==> src/rtl/pipeline_stall_controller.sv <==
// Pipeline stall/flush/bubble controller with a fixed-latency SRAM wait-state FSM
// and saturating stall/flush statistics counters.
module pipeline_stall_controller #(
    parameter int unsigned MEM_LAT = 2,
    parameter int unsigned CNT_W   = 16
) (
    input  logic             clk,
    input  logic             rst,
    input  logic             hazard,
    input  logic             branchTaken,
    input  logic             memRead,
    input  logic             memWrite,
    input  logic             clrStats,
    output logic             freezePC,
    output logic             freezeIFID,
    output logic             flushIFID,
    output logic             flushIDEX,
    output logic             freezeAll,
    output logic             memStall,
    output logic [CNT_W-1:0] stallCycles,
    output logic [CNT_W-1:0] flushCount
);

    localparam int unsigned      LAT_W    = (MEM_LAT > 1) ? $clog2(MEM_LAT) : 1;
    localparam logic [LAT_W-1:0] LAT_LOAD = (MEM_LAT > 0) ? LAT_W'(MEM_LAT - 1) : '0;
    localparam logic             MEM_EN   = (MEM_LAT > 0);

    localparam logic [1:0] S_RUN  = 2'd0;
    localparam logic [1:0] S_WAIT = 2'd1;
    localparam logic [1:0] S_DONE = 2'd2;

    logic [1:0]       r_state;
    logic [1:0]       w_state_nxt;
    logic [LAT_W-1:0] r_cnt;
    logic [LAT_W-1:0] w_cnt_nxt;
    logic             w_mem_req;
    logic             w_mem_act;
    logic [CNT_W-1:0] r_stall;
    logic [CNT_W-1:0] r_flush;

    assign w_mem_req = memRead | memWrite;
    assign w_mem_act = ((r_state == S_RUN) && w_mem_req && MEM_EN) || (r_state == S_WAIT);

    always_comb begin
        w_state_nxt = r_state;
        w_cnt_nxt   = r_cnt;
        case (r_state)
            S_RUN: begin
                if (w_mem_req && MEM_EN) begin
                    w_cnt_nxt   = LAT_LOAD;
                    w_state_nxt = (MEM_LAT > 1) ? S_WAIT : S_DONE;
                end
            end
            S_WAIT: begin
                w_cnt_nxt = r_cnt - LAT_W'(1);
                if (r_cnt == LAT_W'(1)) begin
                    w_state_nxt = S_DONE;
                end
            end
            // The accessing instruction leaves MEM here, so a new request is not taken.
            S_DONE:  w_state_nxt = S_RUN;
            default: w_state_nxt = S_RUN;
        endcase
    end

    always_ff @(posedge clk) begin
        if (rst) begin
            r_state <= S_RUN;
            r_cnt   <= '0;
        end else begin
            r_state <= w_state_nxt;
            r_cnt   <= w_cnt_nxt;
        end
    end

    always_comb begin
        freezePC   = 1'b0;
        freezeIFID = 1'b0;
        flushIFID  = 1'b0;
        flushIDEX  = 1'b0;
        freezeAll  = 1'b0;
        memStall   = 1'b0;
        if (!rst) begin
            memStall = (r_state == S_WAIT);
            if (w_mem_act) begin
                freezeAll  = 1'b1;
                freezePC   = 1'b1;
                freezeIFID = 1'b1;
            end else if (branchTaken) begin
                flushIFID = 1'b1;
                flushIDEX = 1'b1;
            end else if (hazard) begin
                freezePC   = 1'b1;
                freezeIFID = 1'b1;
                flushIDEX  = 1'b1;
            end
        end
    end

    always_ff @(posedge clk) begin
        if (rst || clrStats) begin
            r_stall <= '0;
            r_flush <= '0;
        end else begin
            if (freezePC && (r_stall != {CNT_W{1'b1}})) begin
                r_stall <= r_stall + CNT_W'(1);
            end
            if (flushIFID && (r_flush != {CNT_W{1'b1}})) begin
                r_flush <= r_flush + CNT_W'(1);
            end
        end
    end

    assign stallCycles = r_stall;
    assign flushCount  = r_flush;

endmodule
==> config.mk <==
export PLATFORM = asap7
export DESIGN_NAME = pipeline_stall_controller
export DESIGN_NICKNAME = d
export VERILOG_FILES = /design/src/rtl/pipeline_stall_controller.sv
export SDC_FILE = /design/constraint.sdc
export NUM_CORES = 1
export LEC_CHECK = 0
export ABC_AREA = 1
export BUFFER_PORTS_ARGS = -buffer_cell BUFx2_ASAP7_75t_R
export CORE_ASPECT_RATIO = 1.25
export CORE_MARGIN = 2
export CORE_UTILIZATION = 55
export CORNER = TC
export CTS_BUF_LIST = BUFx4_ASAP7_75t_R BUFx8_ASAP7_75t_R
export DETAILED_ROUTE_END_ITERATION = 10
export GPL_ROUTABILITY_DRIVEN = 0
export HOLD_SLACK_MARGIN = 15.0
export PLACE_DENSITY_LB_ADDON = 0.08
export SETUP_SLACK_MARGIN = 10.0
export SLEW_MARGIN = 20
export SYNTH_ARGS = -nofsm -noshare
export SYNTH_HDL_FRONTEND = slang
export SYNTH_SLANG_ARGS = --single-unit
export TNS_END_PERCENT = 10
==> constraint.sdc <==
# times in ps, capacitances in fF
create_clock -name clk -period 329 [get_ports clk]
set_input_delay 32.9 -clock clk [delete_from_list [all_inputs] [get_ports clk]]
set_output_delay 32.9 -clock clk [all_outputs]
set_load 1 [all_outputs]
==> metrics.txt, run 1 <==
outcome=finished clean; Worst Hold Depth=4; Layout Utilization=0.665; WL/cell=1.53 µm; post-synth net total=300; CP max-delay cell=DFFHQNx1; clock sinks=35; post-CTS sizing=0; reg2reg path depth=7; grt ovf=0; filler cell count=367; CTS Root Cell=BUFx4; area of the mapped netlist=34.2 µm²; Clock Power Share=0.345; crit path capture type=primary output; Routed Antenna Nets=0; vias in the first global route=2300; setup TNS=0 ps; total power per unit cell area=5870 mW/mm²; Syn Inst Count=293; Adder-Cell Fraction of Synth Area=0; Core ar.=60.2 µm²; die height=12.8 µm; diode count=0; sequential area share after synthesis=0.298; largest family of logic cells by synthesized area=simple AND/OR/NAND/NOR gates; Worst Hold Class=in2reg; Crit Path Category=reg2out; syn avg cell area=0.117 µm²; Period minus WS final=287 ps; Setup Fix Bufs, Post-CTS=0; Synth area leaders=DFFHQNx1 (30%), NOR2x1 (14%), AOI21x1 (12%), NAND2x1 (12%), OAI21x1 (5.8%); Least-Margin Pin Slew=69.8 ps; Reg power frac=0.547; Place WS=46.5 ps; Synth area leader=DFFHQNx1; Worst Hold Launch=clrStats; post-layout instance area=40.0 µm²; top cell type's share of synthesized area=0.298; drt via density=5.74; DRC=0; Nets=351; Sw Ratio=0.258; Clk pin slew, worst setup/hold paths=22 ps; Die Wd=11.1 µm; CTS Hold Bufs=0; hold path endpoint=flushCount[12]; global-route wire length before repair=1060 µm; CP max FO=7; reg2reg start=stallCycles[1]; Max Root-Sink Buffers=2; type of origin of the critical path=flop; # port buffers=44; r2r setup slk=50 ps; Skew-Pair Late Insertion Delay=55 ps; Peak Freq=3.49 GHz; Critical Path RT=296 ps; Slew HR=0.782; worst setup margin=42.5 ps; critical path startpoint=r_state[1]; TritonRoute pass-1 iters=4; Vias=2340; Simple-Gate Fraction of Synth Area=0.378; Hold Fails Final Rpt=0; Crit path largest cell delay=64 ps; worst-path cell chain=NAND2x2 -> AOI21x1 -> NOR2x2 -> INVx2 -> BUFx2; DP HPWL=515 µm; Std-Cell Rows=32; warnings from Yosys=1; CP top delay family=flip-flops; detailed-route wire length=626 µm; library cells used by synthesis=23; CTS tree=done; largest net degree at the start of global routing=18; Max Slew Vio Count=0; DRT iter0 DRCs=36; Peak supply drop=0.00185 V; area grow syn2layout=17.0%; post-synthesis compound-gate area fraction=0.210; Top Ports=45; placed instance area=39.3 µm²; RSZ-0062 raised after global routing=false; H-tree Lvls=2; Die Area=142 µm²; TritonCTS Buffers=5; GRT Util Overall=0.0568; leakage power=33.8 nW; flops & latches, synth=35; Initial Util=0.568; Max Cap Violations=0; CP Buf/Inv Count=2; Comb power frac=0.108; reg2reg end=stallCycles[10]; Tcrit/Tclk final=0.871; P_int=0.174 mW; share of layout cells above drive strength 1=0.279; Critical Path AT=254 ps; net switching power=0.0606 mW; endpoints failing setup=0; clk_skew=3.58 ps; worst hold slack=22.8 ps; xor/xnor share of the synthesized area=0.0375
## worst max-delay path by stage
stage	to	slack, ps	depth (start not counted)
2_1_floorplan	flushCount[14]	54	7
3_3_place_gp	stallCycles[10]	51	7
3_5_place_dp	stallCycles[10]	46	7
4_1_cts	freezeIFID	41	5
5_1_grt	freezeIFID	31	5
6_report	freezeIFID	42	5
## flip-flops by register name (all words and copies together) (netlist names)
register and count:
flushCount 16, r_cnt 1, r_state 2, stallCycles 16
## synth_stat cells
master and instances:
BUFx2 3, BUFx6f 1, AND3x1 4, INVx3 1
NAND2x2 2, AO21x2 1, OAI21x1 17, INVx2 7
INVx1 38, AND4x1 2, AND2x2 13, DFFHQNx1 35
AOI21x1 35, NOR2x1 53, OR2x2 1, AO21x1 7
OA21x2 4, NAND3x1 4, NOR3x1 7, NAND2x1 46
NOR2x2 3, BUFx3 1, XOR2x2 8
## layout make-up
cell class | instances | area (µm²) | area share
Clock inverter | 1 | 0.0583 | 0.00146
Tap cell | 64 | 1.87 | 0.0466
Sequential cell | 35 | 10.2 | 0.255
Inverter | 46 | 2.14 | 0.0536
Multi-Input combinational cell | 207 | 21.4 | 0.535
Clock buffer | 6 | 0.685 | 0.0171
Timing Repair Buffer | 49 | 3.65 | 0.0911
## cell usage in the layout, fill, tap and decap left out, drive strengths merged
master / instances
NOR3: 7
NAND3: 4
AND2: 13
OA21: 4
XOR2: 8
AND3: 4
DFFHQN: 35
AO21: 8
AND4: 2
NAND2: 48
OAI21: 17
BUF: 55
AOI21: 35
INV: 47
NOR2: 56
OR2: 1
## kinds of logic after synthesis
family / Yosys count
buf+inv: 51
simple gates: 135
xor+xnor: 8
compound gates: 64
flops: 35
## tightest hold or removal path, delay by kind of cell
family,cells,cell delay [ps]
buf+inv,1,16
compound gates,1,12
simple gates,2,32
## power by group through the flow
| stage | Combinational (mW) | Clock [mW] | Sequential (mW) |
|---|---|---|---|
| after CTS | 0.0257 | 0.0817 | 0.129 |
| after floorplan | 0.0199 | 0 | 0.134 |
| after global placement | 0.0255 | 0 | 0.134 |
| after global routing | 0.0267 | 0.0855 | 0.129 |
| after detailed placement | 0.0256 | 0 | 0.134 |
| final | 0.0253 | 0.0810 | 0.129 |
## per-layer routing
| layer | vias up | part of all wire | GRT usage | wire (µm) |
|---|---|---|---|---|
| M4 | 35 | 0.064 | 0.0223 | 40 |
| M3 | 81 | 0.53 | 0.126 | 332 |
| M2 | 1213 | 0.36 | 0.107 | 227 |
| M5 | 0 | 0.040 | 0.0193 | 25 |
| M7 | - | 0 | 0 | 0 |
| M1 | 1011 | - | - | - |
| M6 | 0 | 0 | 0 | 0 |
## through the flow
| stage | power [mW] | std cells |
|---|---|---|
| floorplan | 0.154 | 293 |
| global placement | 0.159 | 401 |
| detailed placement | 0.159 | 401 |
| CTS | 0.236 | 408 |
| global route | 0.241 | 408 |
| finish | 0.235 | 408 |
No activity file was read; power rests on OpenSTA's default activity.
==> inputs of run 2 (changes only) <==
Settings changed: CORE_UTILIZATION 55 to 50.
==> run 2 against run 1 <==
Effect of this change: global-route usage fell by 0.17 points; critical path depth did not move; maximum frequency shrank 1.8%; flip-flop and latch count unchanged; count of clock-buffer cells in the layout fell by 1; clock power about the same; register-to-register slack lost 7 ps; critical path type unchanged; critical endpoint unchanged; largest power group unchanged.
==> metrics.txt, run 2 (same netlist as run 1, synthesis figures left out) <==
area grow syn2layout=17.0% (about the same); reg2reg end=stallCycles[10]; commonest non-fill, non-tap cell in the layout=NOR2x1; endpoints failing setup=0 (unchanged); TritonRoute pass-1 iters=2 (-2); Peak supply drop=0.00201 V (+9.1%); TritonCTS Buffers=5 (unchanged); # port buffers=44 (unchanged); grt ovf=0 (unchanged); M2 wire length=245 µm (+7.9%); Tcrit/Tclk final=0.887 (+0.0162); Initial Util=0.523 (-0.0456); global-route wire length before repair=1080 µm (+1.9%); placed cell count=402 (+0.25%); Max Root-Sink Buffers=2 (unchanged); reg2reg start=stallCycles[1]; Hold Fails Final Rpt=0 (unchanged); Routed Antenna Nets=0 (unchanged); Critical Path RT=296 ps (about the same); Least-Margin Pin Slew=184 ps (+114 ps); Setup Fix Bufs, Post-CTS=0 (unchanged); RSZ-0062 raised after global routing=false; leakage power=33.8 nW (-0.20%); CP max FO=7 (unchanged); Die Area=151 µm² (+6.6%); crit path capture type=primary output; r2r setup slk=43 ps (-7 ps); DP HPWL=542 µm (+5.3%); setup TNS=0 ps (unchanged); Vias=2364 (+1.0%); routed length on M3=343 µm (+3.3%); CTS Root Cell=BUFx4; clock sinks=35 (unchanged); Slew HR=0.426 (-0.356); Max Slew Vio Count=0 (unchanged); total power per unit cell area=5870 mW/mm² (about the same); Worst Hold Launch=clrStats; DRC=0 (unchanged); Worst Hold Depth=5 (+1); GRT Util Overall=0.0551 (-0.00170); largest net degree at the start of global routing=18 (unchanged); vias in the first global route=2328 (+1.2%); Worst Hold Class=in2reg; DRT iter0 DRCs=45 (+25%); Critical Path AT=259 ps (+5 ps); diode count=0 (unchanged); detailed-route wire length=644 µm (+2.9%); Std-Cell Rows=33 (+3.1%); worst hold slack=28.4 ps (+5.54 ps); Crit Path Category=reg2out; critical path startpoint=r_state[1]; outcome=finished clean; Nets=350 (-0.28%); top layer in use=M5; Die Wd=11.4 µm (+3.1%); most frequent cells in the layout=NOR2x1 (53), NAND2x1 (46), BUFx2 (44); CTS tree=done; Finished Layout Cells=410 (+0.49%); Period minus WS final=292 ps (+5.32 ps); routed wl M4=33 µm (-18%); CTS Hold Bufs=0 (unchanged); clk_skew=3.67 ps (+0.0923 ps); die height=13.2 µm (+3.4%); WL/cell=1.57 µm (+2.4%); H-tree Lvls=2 (unchanged); Layout Utilization=0.612 (-0.0529); Peak Freq=3.43 GHz (-1.8%); Top Ports=45 (unchanged); Clk pin slew, worst setup/hold paths=25 ps (+3 ps); Max Cap Violations=0 (unchanged); reg2reg path depth=7 (unchanged); post-CTS sizing=0 (unchanged); drt via density=5.77 (+0.53%); Core ar.=65.4 µm² (+8.7%); Skew-Pair Late Insertion Delay=57 ps (+2 ps); hold path endpoint=flushCount[12]; type of origin of the critical path=flop; share of layout cells above drive strength 1=0.279 (unchanged)
[run 2: worst max-delay path by stage]
stage / end / slack, ps
after global placement: stallCycles[11] / 50
after detailed placement: stallCycles[11] / 45
after floorplan: flushCount[14] / 54
after CTS: freezeIFID / 37
final: freezeIFID / 37
after global routing: freezeIFID / 25
[run 2: cell type report]
| type | count | area, µm² |
|---|---|---|
| fillers | 399 | 25.4 |
| inverters | 46 | 2.14 |
| well taps | 66 | 1.92 |
| multi-input cells | 207 | 21.4 |
| repair buffers | 48 | 3.62 |
| clock inverters | 3 | 0.233 |
| clock buffers | 5 | 0.510 |
| flip-flops and latches | 35 | 10.2 |
[run 2: power by group]
part           total, mW  internal [mW]  switching [mW]
clock network     0.0811         0.0315          0.0496
logic             0.0254        0.00885          0.0166
registers          0.128          0.127         0.00145
total              0.235          0.167          0.0676
[run 2: layer usage]
metal / vias to the layer above / track usage
M6: 0 / 0
M7: - / 0
M5: 0 / 0.0152
M2: 1248 / 0.110
M1: 1010 / -
M4: 31 / 0.0240
M3: 75 / 0.117
[run 2: metrics by stage]
| step | power, mW | instance area (µm²) | setup slack (ps) |
|---|---|---|---|
| 2_1_floorplan | 0.154 | 34.2 | 54.4 |
| 3_3_place_gp | 0.160 | 39.3 | 50.2 |
| 3_5_place_dp | 0.160 | 39.3 | 45.4 |
| 4_1_cts | 0.235 | 40.0 | 36.8 |
| 5_1_grt | 0.242 | 40.0 | 25.3 |
| 6_report | 0.235 | 40.0 | 37.2 |
[run 2: critical path, cell delays in order, from the launching register on]
cell and delay [ps]:
DFFHQNx1 66, NAND2x2 15, AOI21x1 35, NOR2x2 37, INVx2 24, BUFx2 24
==> inputs of run 3 (changes only) <==
Settings changed: CELL_PAD_IN_SITES_DETAIL_PLACEMENT set to 1, CELL_PAD_IN_SITES_GLOBAL_PLACEMENT set to 2, CORE_UTILIZATION 50 to 37.
==> run 3 against run 2 <==
Effect of this change: design area increased by 0.95%; critical endpoint unchanged; clock power up 1%; sequential power about the same; highest routed layer unchanged.
==> metrics.txt, run 3 (same netlist as run 1, synthesis figures left out) <==
RSZ-0062 raised after global routing=false; vias in the first global route=2455 (+5.5%); clk_skew=3.70 ps (+0.0275 ps); Worst Hold Class=in2reg; GRT Util Overall=0.0484 (-0.00677); outcome=finished clean; area grow syn2layout=18.2%; Clk pin slew, worst setup/hold paths=22 ps (-3 ps); CP top delay family=flip-flops; Die Wd=12.6 µm (+11%); Crit path largest cell delay=64 ps (-2 ps); Worst Hold Launch=clrStats; hold path endpoint=flushCount[12]; post-CTS sizing=0 (unchanged); TritonCTS Buffers=5 (unchanged); type of origin of the critical path=flop; critical path startpoint=r_state[1]; Critical Path RT=296 ps (about the same); Period minus WS final=288 ps (-4.05 ps); placed cell count=415 (+3.2%); CTS Root Cell=BUFx4; Top Ports=45 (unchanged); Std-Cell Rows=39 (+18%); Core ar.=89.8 µm² (+37%); Max Slew Vio Count=0 (unchanged); total power per unit cell area=5840 mW/mm² (-0.41%); CP max-delay cell=DFFHQNx1; H-tree Lvls=2 (unchanged); Crit Path Category=reg2out; grt ovf=0 (unchanged); DRC=0 (unchanged); detailed-route wire length=710 µm (+10%); Peak Freq=3.47 GHz (+1.4%); DRT iter0 DRCs=46 (+2.2%); CP Buf/Inv Count=2 (unchanged); Vias=2336 (-1.2%); Skew-Pair Late Insertion Delay=56 ps (about the same); reg2reg path depth=7 (unchanged); clock sinks=35 (unchanged); commonest non-fill, non-tap cell in the layout=NOR2x1; WL/cell=1.68 µm (+7.1%); Layout Utilization=0.450 (-0.162); worst-path cell chain=NAND2x2 -> AOI21x1 -> NOR2x2 -> INVx2 -> BUFx2; share of layout cells above drive strength 1=0.279 (unchanged); DP HPWL=587 µm (+8.2%); r2r setup slk=47 ps (+4 ps); Least-Margin Pin Slew=71.7 ps (-112 ps); Max Root-Sink Buffers=2 (unchanged); Peak supply drop=0.00214 V (+6.0%); CP max FO=7 (unchanged); endpoints failing setup=0 (unchanged); Die Area=186 µm² (+23%); Max Cap Violations=0 (unchanged); crit path capture type=primary output; global-route wire length before repair=1150 µm (+6.6%); Critical Path AT=255 ps (-4 ps); Initial Util=0.381 (-0.142); Routed Antenna Nets=0 (unchanged); setup TNS=0 ps (unchanged); CTS Hold Bufs=0 (unchanged); Hold Fails Final Rpt=0 (unchanged); reg2reg start=stallCycles[0]; leakage power=33.8 nW (+0.20%); Finished Layout Cells=422 (+2.9%); die height=14.7 µm (+11%); drt via density=5.54 (-4.0%); most frequent cells in the layout=NOR2x1 (53), NAND2x1 (46), BUFx2 (44); reg2reg end=stallCycles[10]; CTS tree=done; TritonRoute pass-1 iters=2 (unchanged); Setup Fix Bufs, Post-CTS=0 (unchanged); largest net degree at the start of global routing=15 (-3); # port buffers=44 (unchanged); Tcrit/Tclk final=0.875 (-0.0123); Nets=351 (+0.29%); Worst Hold Depth=4 (-1); diode count=0 (unchanged); Slew HR=0.776 (+0.350)
run 3: cell types whose count changed in the layout (fill, tap and decap cells not counted), sizes merged:
cell | before | now
INV | 49 | 47
BUF | 53 | 55
run 3: report_power, final:
part | switching, mW | total (mW) | leakage, nW | internal, mW
registers | 0.00143 | 0.128 | 7.68 | 0.127
logic | 0.0168 | 0.0255 | 25.3 | 0.00861
clock network | 0.0438 | 0.0822 | 0.887 | 0.0384
run 3: final cells by class:
class                           instances  area [µm²]
Timing Repair Buffer                   49        3.65
Fill cell                             664        49.4
Inverter                               46        2.14
Sequential cell                        35        10.2
Clock inverter                          1      0.0583
Tap cell                               78        2.27
Clock buffer                            6       0.685
Multi-Input combinational cell        207        21.4
run 3: worst max-delay path by stage:
stage,to,cells past startpoint,slack (ps)
6_report,freezeIFID,5,41
5_1_grt,freezeIFID,5,24
4_1_cts,freezeIFID,5,36
3_5_place_dp,stallCycles[10],7,46
3_3_place_gp,stallCycles[10],7,49
2_1_floorplan,flushCount[14],7,54
run 3: worst reg2reg max path: cells and delay by family (launching register included):
family,cells,stage delay [ps]
and+or+nand+nor,7,205
DFF,1,64
run 3: metrics by stage:
step	setup slack (ps)	instance area, µm²	total power, mW	hold slack [ps]
finish	41.2	40.4	0.236	22.2
global route	24.0	40.4	0.243	22.8
detailed placement	45.6	39.7	0.160	53.9
floorplan	54.4	34.2	0.154	52.0
global placement	49.5	39.7	0.160	53.2
CTS	36.4	40.4	0.239	22.9
run 3: layer usage:
layer / vias to the layer above / GRT usage / wire, µm
M7: - / 0 / 0
M6: 0 / 0 / 0
M5: 0 / 0.0177 / 31
M4: 33 / 0.0206 / 40
M3: 66 / 0.115 / 384
M2: 1226 / 0.0804 / 252
M1: 1011 / - / -
